This design was run with modified .lib files in place of the original ASAP7 PDK's. Gate delays, capacitances and power were changed (see the excerpt below), so these are not the results of the original ASAP7. The PDK's .lef, .gds and wire RC files are unchanged.

<file path="src/rtl/mem_arbiter.sv">
// N-channel round-robin arbiter sharing one single-port synchronous RAM among req/ack masters.
// Define MEM_ARB_FIXED_PRI_EN to switch to fixed priority (lowest channel wins).
module mem_arbiter #(
  parameter int NUM_CH = 4,
  parameter int AW     = 16,
  parameter int DW     = 8,
  parameter int RD_LAT = 1
) (
  input  logic                 clk,
  input  logic                 rst,
  input  logic [NUM_CH-1:0]    m_req,
  input  logic [NUM_CH-1:0]    m_we,
  input  logic [NUM_CH*AW-1:0] m_addr,
  input  logic [NUM_CH*DW-1:0] m_wdata,
  output logic [NUM_CH-1:0]    m_ack,
  output logic [DW-1:0]        m_rdata,
  output logic [AW-1:0]        mem_addr,
  output logic [DW-1:0]        mem_do,
  output logic                 mem_we,
  input  logic [DW-1:0]        mem_di,
  output logic                 busy,
  output logic [1:0]           dbg_state_o
);

  localparam int CW = (NUM_CH > 1) ? $clog2(NUM_CH) : 1;
  localparam int WAIT_INIT = (RD_LAT > 1) ? RD_LAT - 2 : 0;

  typedef enum logic [1:0] {
    S_IDLE  = 2'd0,
    S_ISSUE = 2'd1,
    S_WAIT  = 2'd2,
    S_DONE  = 2'd3
  } state_t;

  // Handshake: a master holds m_req (with we/addr/wdata stable) until it sees
  // its one-cycle m_ack; requests are only sampled in IDLE, so a request still
  // high in the cycle after its ack is arbitrated again as a new transaction.
  state_t              state_q, state_d;
  logic [CW-1:0]       ch_q, ch_d;
  logic                we_q, we_d;
  logic [1:0]          cnt_q, cnt_d;
  logic [AW-1:0]       mem_addr_q, mem_addr_d;
  logic [DW-1:0]       mem_do_q, mem_do_d;
  logic                mem_we_q, mem_we_d;
  logic [NUM_CH-1:0]   m_ack_q, m_ack_d;
  logic [DW-1:0]       m_rdata_q, m_rdata_d;
  logic [CW-1:0]       grant_ch;
  logic                enter_done;
`ifndef MEM_ARB_FIXED_PRI_EN
  logic [CW-1:0]       last_grant_q, last_grant_d;
`endif

  always_comb begin
    grant_ch = '0;
`ifdef MEM_ARB_FIXED_PRI_EN
    for (int i = NUM_CH - 1; i >= 0; i--) begin
      if (m_req[i]) grant_ch = CW'(i);
    end
`else
    // Descending offset so the channel closest after last_grant is assigned last.
    for (int k = NUM_CH; k >= 1; k--) begin
      if (m_req[(int'(last_grant_q) + k) % NUM_CH]) grant_ch = CW'((int'(last_grant_q) + k) % NUM_CH);
    end
`endif
  end

  always_comb begin
    state_d    = state_q;
    ch_d       = ch_q;
    we_d       = we_q;
    cnt_d      = cnt_q;
    mem_addr_d = mem_addr_q;
    mem_do_d   = mem_do_q;
    mem_we_d   = 1'b0;
    m_ack_d    = '0;
    m_rdata_d  = m_rdata_q;
    enter_done = 1'b0;
`ifndef MEM_ARB_FIXED_PRI_EN
    last_grant_d = last_grant_q;
`endif
    case (state_q)
      S_IDLE: begin
        if (|m_req) begin
          state_d    = S_ISSUE;
          ch_d       = grant_ch;
          we_d       = m_we[grant_ch];
          mem_addr_d = m_addr[int'(grant_ch)*AW +: AW];
          mem_do_d   = m_wdata[int'(grant_ch)*DW +: DW];
          mem_we_d   = m_we[grant_ch];
`ifndef MEM_ARB_FIXED_PRI_EN
          last_grant_d = grant_ch;
`endif
        end
      end
      S_ISSUE: begin
        if (we_q || RD_LAT == 1) begin
          enter_done = 1'b1;
        end else begin
          state_d = S_WAIT;
          cnt_d   = 2'(WAIT_INIT);
        end
      end
      S_WAIT: begin
        if (cnt_q == 2'd0) enter_done = 1'b1;
        else cnt_d = cnt_q - 2'd1;
      end
      default: state_d = S_IDLE;
    endcase
    // mem_di is captured on the edge entering DONE, RD_LAT edges after mem_addr was set.
    if (enter_done) begin
      state_d       = S_DONE;
      m_ack_d[ch_q] = 1'b1;
      if (!we_q) m_rdata_d = mem_di;
    end
  end

  always_ff @(posedge clk or posedge rst) begin
    if (rst) begin
      state_q    <= S_IDLE;
      ch_q       <= '0;
      we_q       <= 1'b0;
      cnt_q      <= 2'd0;
      mem_addr_q <= '0;
      mem_do_q   <= '0;
      mem_we_q   <= 1'b0;
      m_ack_q    <= '0;
      m_rdata_q  <= '0;
`ifndef MEM_ARB_FIXED_PRI_EN
      last_grant_q <= CW'(NUM_CH - 1);
`endif
    end else begin
      state_q    <= state_d;
      ch_q       <= ch_d;
      we_q       <= we_d;
      cnt_q      <= cnt_d;
      mem_addr_q <= mem_addr_d;
      mem_do_q   <= mem_do_d;
      mem_we_q   <= mem_we_d;
      m_ack_q    <= m_ack_d;
      m_rdata_q  <= m_rdata_d;
`ifndef MEM_ARB_FIXED_PRI_EN
      last_grant_q <= last_grant_d;
`endif
    end
  end

  assign m_ack       = m_ack_q;
  assign m_rdata     = m_rdata_q;
  assign mem_addr    = mem_addr_q;
  assign mem_do      = mem_do_q;
  assign mem_we      = mem_we_q;
  assign busy        = (state_q != S_IDLE);
  assign dbg_state_o = state_q;

endmodule

</file>
<file path="config.mk">
export PLATFORM = asap7
export DESIGN_NAME = mem_arbiter
export DESIGN_NICKNAME = d
export VERILOG_FILES = /design/src/rtl/mem_arbiter.sv
export SDC_FILE = /design/constraint.sdc
export NUM_CORES = 1
export LEC_CHECK = 0
export ABC_AREA = 0
export BC_NLDM_LIB_FILES = /design/modified/asap7sc7p5t_AO_RVT_FF_nldm_211120.lib /design/modified/asap7sc7p5t_INVBUF_RVT_FF_nldm_220122.lib /design/modified/asap7sc7p5t_OA_RVT_FF_nldm_211120.lib /design/modified/asap7sc7p5t_SIMPLE_RVT_FF_nldm_211120.lib /design/modified/asap7sc7p5t_SEQ_RVT_FF_nldm_220123.lib
export CORE_UTILIZATION = 35
export CORNER = BC
export CTS_CLUSTER_DIAMETER = 40
export DETAILED_ROUTE_END_ITERATION = 12
export DONT_BUFFER_PORTS = 1
export GPL_ROUTABILITY_DRIVEN = 0
export PLACE_DENSITY = 0.59
export SYNTH_ARGS = -nofsm -noshare
export SYNTH_HDL_FRONTEND = slang
export SYNTH_SLANG_ARGS = --single-unit
</file>
<file path="constraint.sdc">
# times in ps, capacitances in fF
create_clock -name clk -period 170 [get_ports clk]
set_input_delay 17 -clock clk [delete_from_list [all_inputs] [get_ports clk]]
set_output_delay 17 -clock clk [all_outputs]
set_load 10 [all_outputs]
</file>
<file path="asap7_excerpts/config.mk">
# Some lines of asap7/config.mk
# A value set with ?= is a default, which the design's own settings replace.
export DONT_USE_CELLS          = *x1p*_ASAP7* *xp*_ASAP7*
export DONT_USE_CELLS          += SDF* ICG*
export IO_PLACER_H             ?= M4
export IO_PLACER_V             ?= M5
export MIN_ROUTING_LAYER       ?= M2
export MIN_CLK_ROUTING_LAYER   ?= M4
export MAX_ROUTING_LAYER       ?= M7
</file>
<file path="asap7_excerpts/tech.lef">
# Some lines of asap7/lef/asap7_tech_1x_201209.lef
LAYER M2
  TYPE ROUTING ;
  DIRECTION HORIZONTAL ;
  WIDTH 0.018 ;
  PITCH 0.045 0.036 ;
END M2
LAYER M3
  TYPE ROUTING ;
  DIRECTION VERTICAL ;
  PITCH 0.036 ;
  WIDTH 0.018 ;
END M3
LAYER M4
  TYPE ROUTING ;
  DIRECTION HORIZONTAL ;
  PITCH 0.048 ;
  WIDTH 0.024 ;
END M4
LAYER M5
  TYPE ROUTING ;
  DIRECTION VERTICAL ;
  PITCH 0.048 ;
  WIDTH 0.024 ;
END M5
LAYER M6
  TYPE ROUTING ;
  DIRECTION HORIZONTAL ;
  PITCH 0.064 ;
  WIDTH 0.032 ;
END M6
LAYER M7
  TYPE ROUTING ;
  DIRECTION VERTICAL ;
  PITCH 0.064 ;
  WIDTH 0.032 ;
  TYPE ROUTING ;
  DIRECTION VERTICAL ;
END M7
# Some lines of asap7/lef/asap7sc7p5t_28_R_1x_220121a.lef
SITE asap7sc7p5t
  CLASS CORE ;
  SIZE 0.054 BY 0.270 ;
END asap7sc7p5t
</file>
<file path="asap7_excerpts/setRC.tcl">
# Some lines of asap7/setRC.tcl
# kohm/um and fF/um, for estimates until the routed wires are extracted.
set_layer_rc -layer M2 -resistance 4.62311E-02 -capacitance 1.84542E-01
set_layer_rc -layer M3 -resistance 3.63251E-02 -capacitance 1.53955E-01
set_layer_rc -layer M4 -resistance 2.03083E-02 -capacitance 1.89434E-01
set_layer_rc -layer M5 -resistance 1.93005E-02 -capacitance 1.71593E-01
set_layer_rc -layer M6 -resistance 1.18619E-02 -capacitance 1.76146E-01
set_layer_rc -layer M7 -resistance 1.25311E-02 -capacitance 1.47030E-01
set_wire_rc -signal -resistance 3.23151E-02 -capacitance 1.73323E-01
set_wire_rc -clock -resistance 5.13971E-02 -capacitance 1.44549E-01
</file>
<file path="asap7_excerpts/modified/cells.lib">
/* modified .lib (not the original values) */
/* An excerpt, not the whole library; the values are the modified ones that the flow read. It holds,
   for a selection of cell families, the type with the most total area after synthesis of run 1.
   Some cells of the worst setup path after synthesis of run 1 are included. Delay tables are given
   for some arcs of that path, cut to the rows and columns near its slews and loads. Where several
   tables fit an arc's edges, the slowest sets its delay; tables that set no delay on this path are
   left out. The other tables are samples, cut to their first index points. Units and nominal
   conditions, the same in each file, are given once. Other cells, attributes and tables are
   omitted. */
/* /design/modified/asap7sc7p5t_AO_RVT_FF_nldm_211120.lib (modified) */
library (asap7sc7p5t_AO_RVT_FF_nldm_211120) {
  delay_model : table_lookup;
  capacitive_load_unit (1,ff);
  leakage_power_unit : "1pW";
  time_unit : "1ps";
  voltage_unit : "1V";
  nom_voltage : 0.77;
  lu_table_template (delay_template_7x7_x1) {
    variable_1 : input_net_transition;
    variable_2 : total_output_net_capacitance;
  }
  cell (AO21x1_ASAP7_75t_R) {
    area : 0.08748;
    leakage_power () {
      value : 41.0076;
    }
    pin (Y) {
      direction : output;
      function : "(A1 * A2) + (B)";
      max_capacitance : 46.08;
      timing () {
        related_pin : "A2";
        timing_sense : positive_unate;
        timing_type : combinational;
        cell_rise (delay_template_7x7_x1) {
          index_1 ("10, 20");
          index_2 ("0.72, 1.44");
          values ( \
            "11.8448, 13.7947", \
            "13.7112, 15.7088" \
          );
        }
      }
    }
    pin (A1) {
      direction : input;
      capacitance : 0.700609;
    }
    pin (A2) {
      direction : input;
      capacitance : 0.716615;
    }
    pin (B) {
      direction : input;
      capacitance : 0.716943;
    }
  }
}
/* /design/modified/asap7sc7p5t_INVBUF_RVT_FF_nldm_220122.lib (modified) */
library (asap7sc7p5t_INVBUF_RVT_FF_nldm_211120) {
  lu_table_template (delay_template_7x7_x1) {
    variable_1 : input_net_transition;
    variable_2 : total_output_net_capacitance;
  }
  cell (BUFx2_ASAP7_75t_R) {
    area : 0.0729;
    leakage_power () {
      value : 46.9684;
    }
    pin (Y) {
      direction : output;
      function : "A";
      max_capacitance : 92.16;
      timing () {
        related_pin : "A";
        timing_sense : positive_unate;
        timing_type : combinational;
        cell_fall (delay_template_7x7_x1) {
          index_1 ("5, 10");
          index_2 ("5.76, 11.52, 23.04");
          values ( \
            "18.0615, 24.5176, 37.0342", \
            "19.5591, 26.0132, 38.5437" \
          );
        }
      }
    }
    pin (A) {
      direction : input;
      capacitance : 0.605894;
    }
  }
  cell (INVx1_ASAP7_75t_R) {
    area : 0.04374;
    leakage_power () {
      value : 14.6773;
    }
    pin (Y) {
      direction : output;
      function : "!A";
      max_capacitance : 46.08;
      timing () {
        related_pin : "A";
        timing_sense : negative_unate;
        timing_type : combinational;
        cell_rise (delay_template_7x7_x1) {
          index_1 ("10, 20");
          index_2 ("11.52, 23.04, 46.08");
          values ( \
            "27.8629, 51.6511, 99.3164", \
            "30.5822, 54.315, 101.955" \
          );
        }
      }
    }
    pin (A) {
      direction : input;
      capacitance : 0.717902;
    }
  }
}
/* /design/modified/asap7sc7p5t_OA_RVT_FF_nldm_211120.lib (modified) */
library (asap7sc7p5t_OA_RVT_FF_nldm_211120) {
  lu_table_template (delay_template_7x7_x1) {
    variable_1 : input_net_transition;
    variable_2 : total_output_net_capacitance;
  }
  power_lut_template (power_template_7x7_x1) {
    variable_1 : input_transition_time;
    variable_2 : total_output_net_capacitance;
  }
  cell (OA21x2_ASAP7_75t_R) {
    area : 0.10206;
    leakage_power () {
      value : 76.9554;
    }
    pin (Y) {
      direction : output;
      function : "(A1 * B) + (A2 * B)";
      max_capacitance : 92.16;
      timing () {
        related_pin : "B";
        timing_sense : positive_unate;
        timing_type : combinational;
        when : "(A1 * !A2)";
        cell_rise (delay_template_7x7_x1) {
          index_1 ("5, 10");
          index_2 ("1.44, 2.88");
          values ( \
            "10.7056, 12.3892", \
            "11.3115, 12.9941" \
          );
        }
      }
      internal_power () {
        related_pin : "B";
        when : "(!A1 * A2)";
        rise_power (power_template_7x7_x1) {
          index_1 ("5, 10");
          index_2 ("1.44, 2.88");
          values ( \
            "0.152559, 0.159619", \
            "0.148413, 0.155005" \
          );
        }
      }
    }
    pin (A1) {
      direction : input;
      capacitance : 0.537971;
    }
    pin (A2) {
      direction : input;
      capacitance : 0.564186;
    }
    pin (B) {
      direction : input;
      capacitance : 0.553599;
    }
  }
}
/* /design/modified/asap7sc7p5t_SIMPLE_RVT_FF_nldm_211120.lib (modified) */
library (asap7sc7p5t_SIMPLE_RVT_FF_nldm_250407) {
  lu_table_template (delay_template_7x7) {
    variable_1 : input_net_transition;
    variable_2 : total_output_net_capacitance;
  }
  power_lut_template (power_template_7x7) {
    variable_1 : input_transition_time;
    variable_2 : total_output_net_capacitance;
  }
  cell (AND3x1_ASAP7_75t_R) {
    area : 0.08748;
    cell_leakage_power : 37.3997;
    leakage_power () {
      value : 37.3997;
    }
    pin (Y) {
      direction : output;
      function : "(A * B * C)";
      max_capacitance : 46.08;
      internal_power () {
        related_pin : "C";
        rise_power (power_template_7x7) {
          index_1 ("5, 10");
          index_2 ("0.72, 1.44");
          values ( \
            "0.369367, 0.379398", \
            "0.358476, 0.368399" \
          );
        }
      }
    }
    pin (A) {
      direction : input;
      capacitance : 0.731721;
    }
    pin (B) {
      direction : input;
      capacitance : 0.685941;
    }
    pin (C) {
      direction : input;
      capacitance : 0.722867;
    }
  }
  cell (AND4x1_ASAP7_75t_R) {
    area : 0.10206;
    pin (Y) {
      direction : output;
      function : "(A * B * C * D)";
      max_capacitance : 46.08;
      timing () {
        related_pin : "C";
        timing_sense : positive_unate;
        timing_type : combinational;
        cell_rise (delay_template_7x7) {
          index_1 ("20, 40, 80");
          index_2 ("0.72, 1.44, 2.88");
          values ( \
            "16.8598, 18.934, 22.4115", \
            "18.4428, 20.5835, 24.1388", \
            "20.9593, 23.1472, 26.7566" \
          );
        }
      }
    }
    pin (A) {
      direction : input;
      capacitance : 0.736501;
    }
    pin (B) {
      direction : input;
      capacitance : 0.687522;
    }
    pin (C) {
      direction : input;
      capacitance : 0.685564;
    }
    pin (D) {
      direction : input;
      capacitance : 0.705663;
    }
  }
  cell (NAND2x1_ASAP7_75t_R) {
    area : 0.08748;
    cell_leakage_power : 66.4507;
    leakage_power () {
      value : 66.4507;
    }
    pin (Y) {
      direction : output;
      function : "(!A) + (!B)";
      max_capacitance : 46.08;
      timing () {
        related_pin : "A";
        timing_sense : negative_unate;
        timing_type : combinational;
        cell_rise (delay_template_7x7) {
          index_1 ("5, 10");
          index_2 ("0.72, 1.44");
          values ( \
            "5.27336, 6.6349", \
            "6.38791, 7.75758" \
          );
        }
      }
    }
    pin (A) {
      direction : input;
      capacitance : 0.938713;
    }
    pin (B) {
      direction : input;
      capacitance : 0.940078;
    }
  }
  cell (NOR2x1_ASAP7_75t_R) {
    area : 0.08748;
    cell_leakage_power : 42.2031;
    leakage_power () {
      value : 42.2031;
    }
    pin (Y) {
      direction : output;
      function : "(!A * !B)";
      max_capacitance : 46.08;
      timing () {
        related_pin : "A";
        timing_sense : negative_unate;
        timing_type : combinational;
        cell_rise (delay_template_7x7) {
          index_1 ("5, 10, 20");
          index_2 ("0.72, 1.44, 2.88");
          values ( \
            "6.6585, 8.51233, 12.1382", \
            "7.85451, 9.76751, 13.4115", \
            "9.39535, 11.6762, 15.7253" \
          );
        }
      }
    }
    pin (A) {
      direction : input;
      capacitance : 1.37269;
    }
    pin (B) {
      direction : input;
      capacitance : 1.39128;
    }
  }
  cell (OR3x1_ASAP7_75t_R) {
    area : 0.08748;
    cell_leakage_power : 57.5173;
    leakage_power () {
      value : 57.5173;
    }
    pin (Y) {
      direction : output;
      function : "(A) + (B) + (C)";
      max_capacitance : 46.08;
      timing () {
        related_pin : "A";
        timing_sense : positive_unate;
        timing_type : combinational;
        cell_rise (delay_template_7x7) {
          index_1 ("5, 10, 20");
          index_2 ("0.72, 1.44, 2.88");
          values ( \
            "5.19248, 6.27437, 8.30222", \
            "5.92394, 7.00721, 9.03895", \
            "6.92307, 8.02194, 10.0815" \
          );
        }
      }
    }
    pin (A) {
      direction : input;
      capacitance : 0.549104;
    }
    pin (B) {
      direction : input;
      capacitance : 0.515077;
    }
    pin (C) {
      direction : input;
      capacitance : 0.542865;
    }
  }
  cell (TIEHIx1_ASAP7_75t_R) {
    area : 0.04374;
    cell_leakage_power : 0.821604;
    leakage_power () {
      value : 0.821604;
    }
    pin (H) {
      direction : output;
      function : "1";
    }
  }
  cell (XOR2x2_ASAP7_75t_R) {
    area : 0.16038;
    cell_leakage_power : 102.518;
    leakage_power () {
      value : 102.518;
    }
    pin (Y) {
      direction : output;
      function : "(A * !B) + (!A * B)";
      max_capacitance : 92.16;
      timing () {
        related_pin : "A";
        timing_sense : non_unate;
        timing_type : combinational;
        cell_rise (delay_template_7x7) {
          index_1 ("5, 10, 20");
          index_2 ("1.44, 2.88, 5.76");
          values ( \
            "18.0726, 20.0952, 23.5384", \
            "19.2206, 21.2465, 24.6889", \
            "21.2171, 23.2447, 26.6893" \
          );
        }
      }
    }
    pin (A) {
      direction : input;
      capacitance : 1.12528;
    }
    pin (B) {
      direction : input;
      capacitance : 1.22237;
    }
  }
}
/* /design/modified/asap7sc7p5t_SEQ_RVT_FF_nldm_220123.lib (modified) */
library (asap7sc7p5t_SEQ_RVT_FF_nldm_220123) {
  lu_table_template (delay_template_7x7) {
    variable_1 : input_net_transition;
    variable_2 : total_output_net_capacitance;
  }
  power_lut_template (passive_power_template_7x1) {
    variable_1 : input_transition_time;
  }
  cell (DFFASRHQNx1_ASAP7_75t_R) {
    area : 0.37908;
    leakage_power () {
      value : 106.776;
    }
    pin (QN) {
      direction : output;
      function : "IQN";
      max_capacitance : 46.08;
      timing () {
        related_pin : "CLK";
        timing_sense : non_unate;
        timing_type : rising_edge;
        cell_fall (delay_template_7x7) {
          index_1 ("5, 10");
          index_2 ("0.72, 1.44");
          values ( \
            "20.0873, 22.2424", \
            "20.93, 23.0878" \
          );
        }
      }
    }
    pin (CLK) {
      direction : input;
      capacitance : 0.623908;
      internal_power () {
        when : "(!D * !RESETN * !SETN * !QN)";
        rise_power (passive_power_template_7x1) {
          index_1 ("5, 10");
          values ( \
            "0.291015, 0.286804" \
          );
        }
      }
    }
    pin (D) {
      direction : input;
      capacitance : 0.773052;
    }
    pin (RESETN) {
      direction : input;
      capacitance : 0.995607;
    }
    pin (SETN) {
      direction : input;
      capacitance : 1.44393;
    }
    ff (IQN,IQNN) {
      clear : "!SETN";
      clocked_on : "CLK";
      next_state : "!D";
      preset : "!RESETN";
    }
  }
}
</file>
# results with the modified .lib
Use of the excerpt's cells after synthesis of run 1:

Cells by type
* DFFASRHQNx1: number 46, total area 17.438 um2
* AND3x1: number 47, total area 4.112 um2
* OA21x2: number 40, total area 4.082 um2
* AO21x1: number 30, total area 2.624 um2
* INVx1: number 48, total area 2.100 um2
* OR3x1: number 11, total area 0.962 um2
* BUFx2: number 12, total area 0.875 um2
* NAND2x1: number 4, total area 0.350 um2
* NOR2x1: number 3, total area 0.262 um2
* XOR2x2: number 1, total area 0.160 um2
* AND4x1: number 1, total area 0.102 um2
* TIEHIx1: number 1, total area 0.044 um2
* other types (18): number 77, total area 10.716 um2
* all cells: number 321, total area 43.827 um2

Cell delays on the worst setup path before layout of run 1:

Ideal clock, no wire load.

* path kind: flip-flop to flip-flop
* launch clock arrival: 0.0 ps

Arcs
* DFFASRHQNx1: timing arc CLK to QN, transitions rise to fall, slew at the input 0.0 ps, load 0.61 fF, cell delay 18.9 ps
* BUFx2: timing arc A to Y, transitions fall to fall, slew at the input 7.5 ps, load 6.46 fF, cell delay 19.6 ps
* INVx1: timing arc A to Y, transitions fall to rise, slew at the input 17.6 ps, load 12.07 fF, cell delay 31.1 ps
* AND4x1: timing arc C to Y, transitions rise to rise, slew at the input 57.8 ps, load 0.71 fF, cell delay 19.5 ps
* AO21x1: timing arc B to Y, transitions rise to rise, slew at the input 8.0 ps, load 3.10 fF, cell delay 15.4 ps
* BUFx3: timing arc A to Y, transitions rise to rise, slew at the input 19.0 ps, load 7.19 fF, cell delay 19.9 ps
* AO21x1: timing arc A2 to Y, transitions rise to rise, slew at the input 16.4 ps, load 0.55 fF, cell delay 12.6 ps
* OA21x2: timing arc B to Y, transitions rise to rise, slew at the input 6.2 ps, load 0.77 fF, cell delay 10.1 ps

* data arrival time: 147.0 ps
* required time: 162.0 ps
* setup slack: 15.0 ps

# results with the modified .lib
==> results of run 1 <==
[cell usage in the layout (no fill, tap or decap)]
| cell type | netlist | final |
|---|---|---|
| AND2x2 | 1 | 1 |
| AND2x4 | 1 | 1 |
| AND3x1 | 47 | 47 |
| AND4x1 | 1 | 1 |
| AO21x1 | 30 | 30 |
| AO21x2 | 2 | 2 |
| AO221x1 | 15 | 15 |
| AOI211x1 | 10 | 10 |
| AOI21x1 | 4 | 4 |
| AOI221x1 | 11 | 11 |
| BUFx2 | 12 | 161 |
| BUFx3 | 10 | 17 |
| BUFx4 | 0 | 6 |
| BUFx4f | 2 | 2 |
| BUFx6f | 3 | 4 |
| DFFASRHQNx1 | 46 | 46 |
| INVx1 | 48 | 48 |
| INVx2 | 1 | 1 |
| INVx3 | 0 | 1 |
| NAND2x1 | 4 | 5 |
| NAND2x2 | 1 | 1 |
| NAND3x1 | 1 | 1 |
| NOR2x1 | 3 | 3 |
| OA211x2 | 1 | 1 |
| OA21x2 | 40 | 40 |
| OA22x2 | 1 | 1 |
| OAI21x1 | 10 | 10 |
| OR2x2 | 1 | 1 |
| OR3x1 | 11 | 11 |
| OR4x1 | 2 | 2 |
| TIEHIx1 | 1 | 46 |
| XOR2x2 | 1 | 1 |
[power by group]
group	internal (mW)	total [mW]	switching, mW
Sequential	0.587	0.721	0.134
Combinational	0.636	1.93	1.30
Clock	0.0925	0.250	0.157
Total	1.31	2.90	1.59
[layer usage]
layer / GRT usage, % / vias to the layer above / share of wire [%]
M3: 16.1 / 325 / 49
M5: 3.30 / 0 / 6.1
M6: 0 / 0 / 0
M7: 0 / - / 0
M4: 4.07 / 78 / 12
M1: - / 1511 / -
M2: 17.6 / 2144 / 34
[how the worst max path moves through the flow]
stage	end	start	cells after the start
detailed placement	we_q$_DFFE_PP0P_	last_grant_q[1]$_DFFE_PP1P_	7
finish	we_q$_DFFE_PP0P_	last_grant_q[1]$_DFFE_PP1P_	8
CTS	we_q$_DFFE_PP0P_	last_grant_q[1]$_DFFE_PP1P_	8
floorplan	m_rdata[0]$_DFFE_PP0P_	dbg_state_o[1]$_DFFE_PP0P_	7
global placement	mem_do[4]$_DFFE_PP0P_	last_grant_q[1]$_DFFE_PP1P_	6
global route	mem_addr[14]$_DFFE_PP0P_	last_grant_q[1]$_DFFE_PP1P_	7
[worst reg2reg max path, delay by kind of cell (launching register included)]
family	cells	stage delay [ps]
compound gates	4	76
buf+inv	3	45
flops	1	28
simple gates	1	15
[stage by stage]
stage	setup WS [ps]	area, um2
floorplan	15.0	45.8
global placement	12.2	47.3
detailed placement	10.3	47.3
CTS	0.931	55.4
global route	1.24	60.6
finish	2.70	60.6
[layout make-up]
class                   instances  area [um2]
flip-flops and latches         46        17.4
repair buffers                183        13.9
fillers                       610        62.6
well taps                      82        2.39
inverters                      49        2.16
multi-input cells             199        21.9
tie cells                      46        2.01
clock buffers                   7       0.729
clock inverters                 1      0.0729
[Yosys cell counts, types with 3 or more instances]
| cell | instances | area (um2) |
|---|---|---|
| INVx1 | 48 | 2.10 |
| BUFx3 | 10 | 0.875 |
| BUFx2 | 12 | 0.875 |
| OAI21x1 | 10 | 1.17 |
| NOR2x1 | 3 | 0.262 |
| AO221x1 | 15 | 2.19 |
| AND3x1 | 47 | 4.11 |
| BUFx6f | 3 | 0.437 |
| AOI21x1 | 4 | 0.467 |
| DFFASRHQNx1 | 46 | 17.4 |
| AOI211x1 | 10 | 1.75 |
| AOI221x1 | 11 | 2.25 |
| AO21x1 | 30 | 2.62 |
| OA21x2 | 40 | 4.08 |
| OR3x1 | 11 | 0.962 |
| NAND2x1 | 4 | 0.350 |
[timing repair]
item / in CTS / in global routing
hold endpoints to repair: 44 / 27
setup endpoints to repair: 0 / 22
hold buffers: 101 / 60
resized for setup: 0 / 3
setup buffers: 0 / 7
[flip-flops by register name (all words and copies together) (netlist names)]
signal	cells
ch_q	2
dbg_state_o	2
cnt_q	2
m_rdata	8
m_ack	4
last_grant_q	2
mem_we	1
mem_addr	16
mem_do	8
we_q	1
[cells by family (layout without fill, tap and decap cells)]
logic type                after synthesis  after routing  synth area share, %
AOI/OAI and AO/OA                     124            124                 34.2
buffers and inverters                  76            240                 10.4
and+or+nand+nor                        73             74                 15.1
DFF                                    46             46                 39.8
other                                   1             46               0.0998
xor gates and xnor gates                1              1                0.366
==> results.md, run 1 <==
Timing:
- Setup violations remaining at the end of the flow were counted as 0.
- The worst hold slack across all endpoints is 0.786 ps.
- The final-report hold violation count is 0.
- The post-route setup TNS is 0 ps.
- Static timing analysis puts the maximum clock frequency at 5980 MHz.
- Setup repair after global routing left no endpoint under its margin.
- The worst pin sits at a relative slew slack of 79.5%.
- After layout, the worst path uses 98.4% of the clock period.
- The max-slew violation total from the final report is 0.
- The final critical-path required period is 167 ps.
- For the pin with the worst max-slew slack, the measured transition is 65.5 ps.
- On the final layout, the worst clock skew is 3.11 ps.

Place:
- Including well taps, the total number of placed cells is 436.
- Detailed placement finished with a half-perimeter wire length of 863 um.
- Port buffering added 0 buffers.

Synthesis:
- The synthesized cell area is 43.8 um2.
- Dividing the synthesized area by the synthesized cell count gives 0.137 um2.
- After synthesis the netlist holds a flip-flop and latch count of 46.
- The synthesis warning total is 1.
- The predominant post-synthesis flop cell is DFFASRHQNx1.
- The number of distinct library cell variants in the gate-level netlist after synthesis is 30.
- In the synthesized netlist, the number of instances is 321.
- The fraction of synthesis flops using an asynchronous set or reset pin is 100%.
- The portion of the post-synthesis area used by sequential elements is 39.8%.

Route:
- The total routed wire length on the M2 layer is 435 um.
- The final antenna-violating net count is 0.
- The per-cell routed wire length is 2.11 um.
- Wires add up to 1.30 mm.
- Using the TritonRoute via totals, the vias-per-cell ratio works out to 6.62.
- For this block, the via count after detailed routing is 4058.
- The length of routed M3 wiring is 629 um.
- For this run, design rule violations remaining after detail routing come to 0.
- Before antenna repair, the detailed router went through 3 iterations.
- The violation count after the first detailed-routing iteration is 56.
- The routed wire length on M4 is 151 um.

Clock tree:
- The clock net sink count is 46.
- TritonCTS built the clock tree.
- Buffers inserted during clock tree synthesis total 5.
- The clock root buffer master is BUFx4.
- The clock transition at the register clock pins on the worst setup and hold paths after CTS is 22 ps.
- The latest clock arrival within the worst-skew pair is 42 ps.
- In this run the deepest clock path goes through 2 buffers.
- The H-tree generated during clock tree synthesis spans 2 levels.

Layout:
- Measured on the finished design, the core utilization comes to 49.2%.
- The finished layout holds 613 standard cells, fillers aside.
- The fraction of layout instances using a drive strength above 1 is 45.4%.
- In the final design database the tool counted 644 nets.
- The synthesis-to-finish area growth is 38.2%.
- 0 antenna diodes ended up in the layout.

Critical path:
- At the worst endpoint, the arrival time is 206 ps.
- The critical path class is register to register.
- On the critical path the largest part of the delay comes from compound AO/OA/AOI/OAI gates.
- The required time at the worst-slack endpoint is 209 ps.
- The critical path endpoint category is a register.
- The worst register-to-register path has a depth of 8.
- Walking the worst path, the cells encountered are INVx2, AO21x1, AO21x2, BUFx6f, AND3x1, OA21x2, BUFx2, AO221x1.
- The reg-to-reg critical path endpoint is we_q$_DFFE_PP0P_.
- For this run, the slowest stage of the critical path takes 28 ps.
- Of all nets on the critical path, the largest fanout is 19.
- The category of the worst setup path launch point is a register.
- The slowest cell on the critical path is DFFASRHQNx1.
- The worst register-to-register path has a setup slack of 3 ps.
- The total buffers and inverters traversed by the critical path is 3.
- The startpoint identified for the worst register-to-register timing path is last_grant_q[1]$_DFFE_PP1P_.

Die:
- The initial utilization of the core area, before any placement, comes to 35.6%.
- The floorplan core area is 123 um2.
- The y dimension of the die is 13.2 um.
- 154 I/O pins were placed.
- The floorplan has 41 rows.
- The die is 13.2 um wide.
- The die covers 174 um2.

Pwr:
- The reported leakage power is 17.1 nW.
- VDD sags by at most 16.0 mV.
- The power after layout is 2.90 mW.
- The total power density per cell area is 48000 nW/um2.

Min path:
- The startpoint of the worst hold path is m_addr[35].
- The cell count of the worst hold path is 4.
- The end point of the most critical hold path is mem_addr[3]$_DFFE_PP0P_.
- The type of the tightest min-delay check is input port to register.

GRT:
- The total global-route track usage is 8.32%.
- The first global-routing pass estimated 1.86 mm of wire.
- The largest net degree at the start of global routing is 27.
- The total congestion overflow after global routing is 0.
- The number of global-route vias before repair is 3649.

Run status:
- The run finished with clean final reports.

Job:
- The number of max-cap violations is 0.
(Power assumes the default switching activity.)
==> run 2: changes to the inputs <==
- BUFFER_PORTS_ARGS: not set -> -buffer_cell BUFx2_ASAP7_75t_R
- DONT_BUFFER_PORTS: 1 -> not set
- PLACE_DENSITY: 0.59 -> 0.71
# results with the modified .lib
==> run 2 against run 1 <==
  * Global-route usage is 0.12 points higher
  * Combinational power is 3% higher
  * Die area stayed put
  * Sequential cell count stayed put
  * Cell area is 5.0% higher
  * Worst setup slack better by 5.1 ps
  * Routed wire length is 4.3% lower
  * Power is 1.9% higher
  * Sequential share of layout area is 1.4 points lower
  * Core utilization is 2.4 points higher
  * Critical endpoint is now mem_addr[5]$_DFFE_PP0P_
  * Largest cell class unchanged
  * Largest power group unchanged
  * Highest routed layer unchanged
==> results.md, run 2 (synthesis results as in run 1) <==
GRT:
- The largest net degree at the start of global routing is 28 (was 27).
- The total congestion overflow after global routing came to 0 (unchanged).
- The number of global-route vias before repair was 4086 (was 3649).
- The total global-route track usage is 8.44% (was 8.32%).
- The global-route wire length before repair was 1.92 mm (was 1.86 mm).

Place:
- The HPWL after detailed placement is 938 um (was 863 um).
- The cell area after placement is 58.3 um2 (was 47.3 um2).
- The setup slack at placement was 6.40 ps (was 10.3 ps).
- The number of placed instances with taps included is 587 (was 436).
- The count of input and output buffers is 153 (was 0).

Layout:
- The combined area of the multi-input logic cells is 21.9 um2 (unchanged).
- The fraction of layout instances using a drive strength above 1 was 49.2% (was 45.4%).
- The post-layout instance area is 63.6 um2 (was 60.6 um2).
- The count of inserted antenna diode cells was 0 (unchanged).
- The synthesis-to-finish area growth is 45.1% (was 38.2%).
- The most common library cell in the layout ignoring fill and taps is BUFx2 (unchanged).
- Highest-count cells in the layout ignoring fill and taps: 210 x BUFx2, 48 x INVx1, 47 x AND3x1 (was 161 x BUFx2, 48 x INVx1, 47 x AND3x1).
- The final cell count without fillers was 653 (was 613).
- The net count of the finished layout is 684 (was 644).
- The count of fill cells added during filler insertion is 664 (was 610).
- The area taken by flip-flops and latches was 17.4 um2 (unchanged).
- The flip-flop count of the largest register after layout is 16 (unchanged).

Timing:
- The count of endpoints failing setup in the final report was 0 (unchanged).
- The least setup slack across all paths after layout was 7.79 ps (was 2.70 ps).
- The final-report hold violation count is 0 (unchanged).
- The max-slew violation total from the final report is 0 (unchanged).
- The worst clock skew on the final layout is 3.74 ps (was 3.11 ps).
- The post-route setup TNS is 0 ps (unchanged).
- The transition at the pin with the smallest max-transition slack is 74.4 ps (was 65.5 ps).
- The peak clock frequency supported by timing is 6160 MHz (was 5980 MHz).
- The ratio of final minimum period to clock period is 95.4% (was 98.4%).
- The relative slew slack is 76.8% (was 79.5%).
- The final critical-path required period came to 162 ps (was 167 ps).
- RSZ-0062 raised after global routing: false (unchanged).

Clock tree:
- The number of buffers between clock root and the deepest sink is 2 (unchanged).
- The clock root buffer master is BUFx4 (unchanged).
- The latest clock arrival within the worst-skew pair is 43 ps (was 42 ps).
- The TritonCTS clock tree is done (unchanged).
- The clock net sink count is 46 (unchanged).
- The clock transition at the register clock pins on the worst setup and hold paths after CTS is 23 ps (was 22 ps).
- The total of cells resized after clock tree synthesis is 0 (unchanged).
- The number of H-tree levels is 2 (unchanged).
- The number of buffers created by CTS is 5 (unchanged).

Critical path:
- The depth of the most critical reg-to-reg path is 7 (was 8).
- The start of the worst register-to-register path is last_grant_q[1]$_DFFE_PP1P_ (unchanged).
- The critical path endpoint category is a register (unchanged).
- The slowest cell on the critical path is DFFASRHQNx1 (unchanged).
- The highest cell delay on the worst timing path is 28 ps (about the same).
- The category of the worst setup path launch point is a register (unchanged).
- The reg-to-reg critical path endpoint is mem_addr[5]$_DFFE_PP0P_ (was we_q$_DFFE_PP0P_).
- Cell-by-cell listing of the critical path: INVx2, AO21x1, AO21x2, BUFx6f, AND3x1, AO21x1, AO221x1 (was INVx2, AO21x1, AO21x2, BUFx6f, AND3x1, OA21x2, BUFx2, AO221x1).
- The highest net fanout along the worst path is 27 (was 19).
- The data arrival at the endpoint of the critical path is 197 ps (was 206 ps).
- The most numerous cell type found on the critical path is AO21x1.
- The critical path class was register to register (unchanged).
- The required time at the worst-slack endpoint is 205 ps (was 209 ps).
- The minimum setup slack among reg-to-reg paths is 8 ps (was 3 ps).

Min path:
- The type of the tightest min-delay check was input port to register (unchanged).
- The end point of the most critical hold path is dbg_state_o[0]$_DFFE_PP0P_ (was mem_addr[3]$_DFFE_PP0P_).
- The cell count of the worst hold path is 3 (was 4).
- The startpoint of the worst hold path is m_req[3] (was m_addr[35]).

Route:
- The violation count after the first detailed-routing iteration is 71 (was 56).
- The number of iterations in the first detailed-routing pass came to 4 (was 3).
- The average via count per standard cell was 6.38 (was 6.62).
- The via total after detailed routing came to 4168 (was 4058).
- The final wirelength came to 1.24 mm (was 1.30 mm).
- The residual DRC count is 0 (unchanged).
- The final antenna-violating net count is 0 (unchanged).
- The per-cell routed wire length was 1.90 um (was 2.11 um).

Die:
- The width of the chip is 13.2 um (unchanged).
- The effective utilization at floorplan is 35.6% (unchanged).
- The floorplan core area came to 123 um2 (unchanged).
- The I/O pin count is 154 (unchanged).
- The floorplan row count is 41 (unchanged).
- The y dimension of the die was 13.2 um (unchanged).
- The die outline area is 174 um2 (unchanged).

Pwr:
- The total power density per cell area is 46600 nW/um2 (was 48000 nW/um2).
- The worst voltage drop across the vdd grid is 20.2 mV (was 16.0 mV).
- The reported leakage power is 17.8 nW (was 17.1 nW).
- The power after layout is 2.96 mW (was 2.90 mW).

Job:
- The number of max-cap violations is 0 (unchanged).

Run status:
- Run status: finished, final reports clean (unchanged).
[run 2: critical path, delay by kind of cell, from the launching register on]
kind,cells,cell delay [ps]
AO/OA/AOI/OAI,4,66
AND/OR/NAND/NOR,1,17
flip-flops,1,28
buffers and inverters,2,29
[run 2: cell type report]
cell class / count / share of cell area, %
repair buffers: 223 / 26.2
clock inverters: 3 / 0.848
flip-flops and latches: 46 / 27.4
inverters: 49 / 3.39
multi-input cells: 199 / 34.4
tie cells: 46 / 3.16
clock buffers: 5 / 0.803
well taps: 82 / 3.76
[run 2: repair_timing]
action	in CTS	in global routing
setup buffers	0	0
hold endpoints to repair	28	0
endpoints found under the setup margin	0	3
hold buffers	57	0
[run 2: metal layers]
| layer | track usage, % | wire (um) | vias to the layer above |
|---|---|---|---|
| M1 | - | - | 1591 |
| M2 | 18.2 | 451 | 2149 |
| M3 | 15.9 | 547 | 343 |
| M4 | 4.23 | 164 | 85 |
| M5 | 3.44 | 76 | 0 |
| M6 | 0 | 0 | 0 |
| M7 | 0 | 0 | - |
[run 2: worst max path at each step]
stage	from	slack, ps	endpoint
2_1_floorplan	dbg_state_o[1]$_DFFE_PP0P_	15	m_rdata[0]$_DFFE_PP0P_
3_3_place_gp	m_req[3]	10	mem_addr[12]$_DFFE_PP0P_
3_5_place_dp	m_req[3]	6	mem_addr[2]$_DFFE_PP0P_
4_1_cts	last_grant_q[1]$_DFFE_PP1P_	7	mem_addr[4]$_DFFE_PP0P_
5_1_grt	last_grant_q[1]$_DFFE_PP1P_	3	mem_addr[14]$_DFFE_PP0P_
6_report	last_grant_q[1]$_DFFE_PP1P_	8	mem_addr[5]$_DFFE_PP0P_
[run 2: metrics by stage]
stage	hold WS (ps)	util [%]
finish	1.59	51.6
global route	0.689	51.6
CTS	0.538	51.6
detailed placement	26.8	47.3
global placement	26.1	47.3
floorplan	21.3	-
[run 2: report_power, final]
part / switching, mW / internal (mW)
clock network: 0.179 / 0.0757
registers: 0.135 / 0.587
logic: 1.31 / 0.676
total: 1.62 / 1.34
==> run 3: changes to the inputs <==
- CORE_UTILIZATION: 35 -> 49
- PLACE_DENSITY: 0.71 -> 0.9
# results with the modified .lib
==> run 3 against run 2 <==
  * Worst setup slack got worse by 1.9 ps
  * Hold slack improved by 0.84 ps
  * Clock skew rose by 1.6 ps
  * Power rose by 1.6%
  * Routed wire length fell by 1.5%
  * Core utilization rose by 21 points
  * First-iteration DRC count rose by 21%
  * Cell area fell by 1.7%
  * Clock power fell by 15%
  * Critical endpoint is now mem_addr[8]$_DFFE_PP0P_
==> results.md, run 3 (synthesis results as in run 1) <==
Run status:
- Run status: finished, final reports clean (unchanged).

Die:
- The I/O pin count is 154 (unchanged).
- The width of the chip came to 11.5 um (was 13.2 um).
- The floorplan core area came to 86.3 um2 (was 123 um2).
- The effective utilization at floorplan is 50.8% (was 35.6%).
- The floorplan row count is 34 (was 41).
- The die outline area is 131 um2 (was 174 um2).
- The y dimension of the die came to 11.5 um (was 13.2 um).

Place:
- The number of placed instances with taps included is 571 (was 587).
- The cell area after placement is 57.7 um2 (was 58.3 um2).
- The HPWL after detailed placement is 904 um (was 938 um).
- The count of input and output buffers was 153 (unchanged).

Timing:
- The post-route setup TNS is 0 ps (unchanged).
- The count of endpoints failing setup in the final report is 0 (unchanged).
- The ratio of final minimum period to clock period is 96.5% (was 95.4%).
- The peak clock frequency supported by timing is 6090 MHz (was 6160 MHz).
- The worst clock skew on the final layout is 5.38 ps (was 3.74 ps).
- The max-slew violation total from the final report is 0 (unchanged).
- The relative slew slack was 70.5% (was 76.8%).
- The worst hold slack across all endpoints came to 2.43 ps (was 1.59 ps).
- The transition at the pin with the smallest max-transition slack is 94.3 ps (was 74.4 ps).
- RSZ-0062 raised after global routing: false (unchanged).
- The final critical-path required period is 164 ps (was 162 ps).
- The final-report hold violation count is 0 (unchanged).

Clock tree:
- The total of cells resized after clock tree synthesis was 0 (unchanged).
- The clock net sink count is 46 (unchanged).
- The clock root buffer master was BUFx2 (was BUFx4).
- The number of H-tree levels is 2 (unchanged).
- The number of buffers created by CTS is 5 (unchanged).
- The clock transition at the register clock pins on the worst setup and hold paths after CTS is 37 ps (was 23 ps).
- The number of buffers between clock root and the deepest sink is 2 (unchanged).
- The TritonCTS clock tree is done (unchanged).
- The latest clock arrival within the worst-skew pair is 42 ps (was 43 ps).

Min path:
- The cell count of the worst hold path was 3 (unchanged).
- The type of the tightest min-delay check is input port to register (unchanged).

GRT:
- The global-route wire length before repair came to 1.94 mm (was 1.92 mm).
- The number of global-route vias before repair is 4075 (was 4086).
- The total congestion overflow after global routing was 0 (unchanged).
- The total global-route track usage is 11.2% (was 8.44%).
- The largest net degree at the start of global routing is 47 (was 28).

Pwr:
- The worst voltage drop across the vdd grid came to 13.3 mV (was 20.2 mV).
- The reported leakage power came to 17.7 nW (was 17.8 nW).
- The power after layout is 3.01 mW (was 2.96 mW).
- The total power density per cell area is 48100 nW/um2 (was 46600 nW/um2).

Route:
- The via total after detailed routing came to 4216 (was 4168).
- The per-cell routed wire length is 1.93 um (was 1.90 um).
- The number of iterations in the first detailed-routing pass is 4 (unchanged).
- The final antenna-violating net count was 0 (unchanged).
- The residual DRC count is 0 (unchanged).
- The final wirelength is 1.22 mm (was 1.24 mm).
- The violation count after the first detailed-routing iteration is 86 (was 71).
- The average via count per standard cell is 6.66 (was 6.38).

Layout:
- The final cell count without fillers is 633 (was 653).
- The count of inserted antenna diode cells is 0 (unchanged).
- The post-layout instance area is 62.5 um2 (was 63.6 um2).
- Highest-count cells in the layout ignoring fill and taps: 206 x BUFx2, 48 x INVx1, 47 x AND3x1 (was 210 x BUFx2, 48 x INVx1, 47 x AND3x1).
- The fraction of layout instances using a drive strength above 1 is 48.7% (was 49.2%).
- The most common library cell in the layout ignoring fill and taps was BUFx2 (unchanged).
- The net count of the finished layout is 678 (was 684).
- The synthesis-to-finish area growth is 42.6% (was 45.1%).
- The flip-flop count of the largest register after layout is 16 (unchanged).

Critical path:
- The data arrival at the endpoint of the critical path is 196 ps (was 197 ps).
- The required time at the worst-slack endpoint is 202 ps (was 205 ps).
- The critical path class is register to register (unchanged).
- The highest net fanout along the worst path is 21 (was 27).
- The category of the worst setup path launch point is a register (unchanged).
- The minimum setup slack among reg-to-reg paths is 6 ps (was 8 ps).
- The depth of the most critical reg-to-reg path is 8 (was 7).
- The critical path endpoint category is a register (unchanged).

Job:
- The number of max-cap violations is 0 (unchanged).
-- run 3: cell types whose count changed in the layout (fill, tap and decap cells not counted), sizes merged --
cell and change:
BUF -6, CKINVDC -1, INV +1
-- run 3: per-layer routing --
layer / wire length, um / global-route usage [%]
M2: 378 / 22.6
M3: 587 / 22.6
M4: 173 / 5.02
M5: 81 / 4.76
M6: 0 / 0
M7: 0 / 0
-- run 3: area by class of cell --
| class | instances | area (um2) |
|---|---|---|
| inverters | 49 | 2.16 |
| multi-input cells | 199 | 21.9 |
| well taps | 68 | 1.98 |
| tie cells | 46 | 2.01 |
| flip-flops and latches | 46 | 17.4 |
| fillers | 466 | 23.8 |
| repair buffers | 217 | 16.4 |
| clock inverters | 3 | 0.292 |
| clock buffers | 5 | 0.365 |
-- run 3: power by group --
| part | switching, mW | internal, mW |
|---|---|---|
| registers | 0.134 | 0.587 |
| logic | 1.34 | 0.729 |
| clock network | 0.170 | 0.0466 |
-- run 3: repair_timing --
action | in CTS | in global routing
endpoints found under the setup margin | 0 | 9
hold buffers | 46 | 2
setup buffers | 0 | 5
endpoints found under the hold margin | 18 | 6
-- run 3: worst paths after layout --
kind                                               end                        start
setup reg to reg               mem_addr[8]$_DFFE_PP0P_  last_grant_q[1]$_DFFE_PP1P_
max in group asynchronous  last_grant_q[0]$_DFFE_PP1P_                          rst
min in group asynchronous   dbg_state_o[1]$_DFFE_PP0P_                          rst
hold / removal                        mem_we$_DFF_PP0_                      m_we[2]
setup / recovery               mem_addr[8]$_DFFE_PP0P_  last_grant_q[1]$_DFFE_PP1P_
hold reg to reg                     m_ack[1]$_DFF_PP0_          ch_q[1]$_DFFE_PP0P_
-- run 3: metrics by stage --
stage,util (%),setup slack [ps]
after CTS,71.6,3.05
after global placement,66.9,17.0
final,72.5,5.90
after global routing,72.5,0.392
after floorplan,-,15.0
after detailed placement,66.9,14.1
-- run 3: worst max-delay path, cell delays in order, from the launching register on --
cell and delay (ps):
DFFASRHQNx1 29, AND2x2 12, AO21x1 17, AOI21x1 11
BUFx6f 14, BUFx3 22, AND3x1 15, AO21x1 9
AO221x1 16
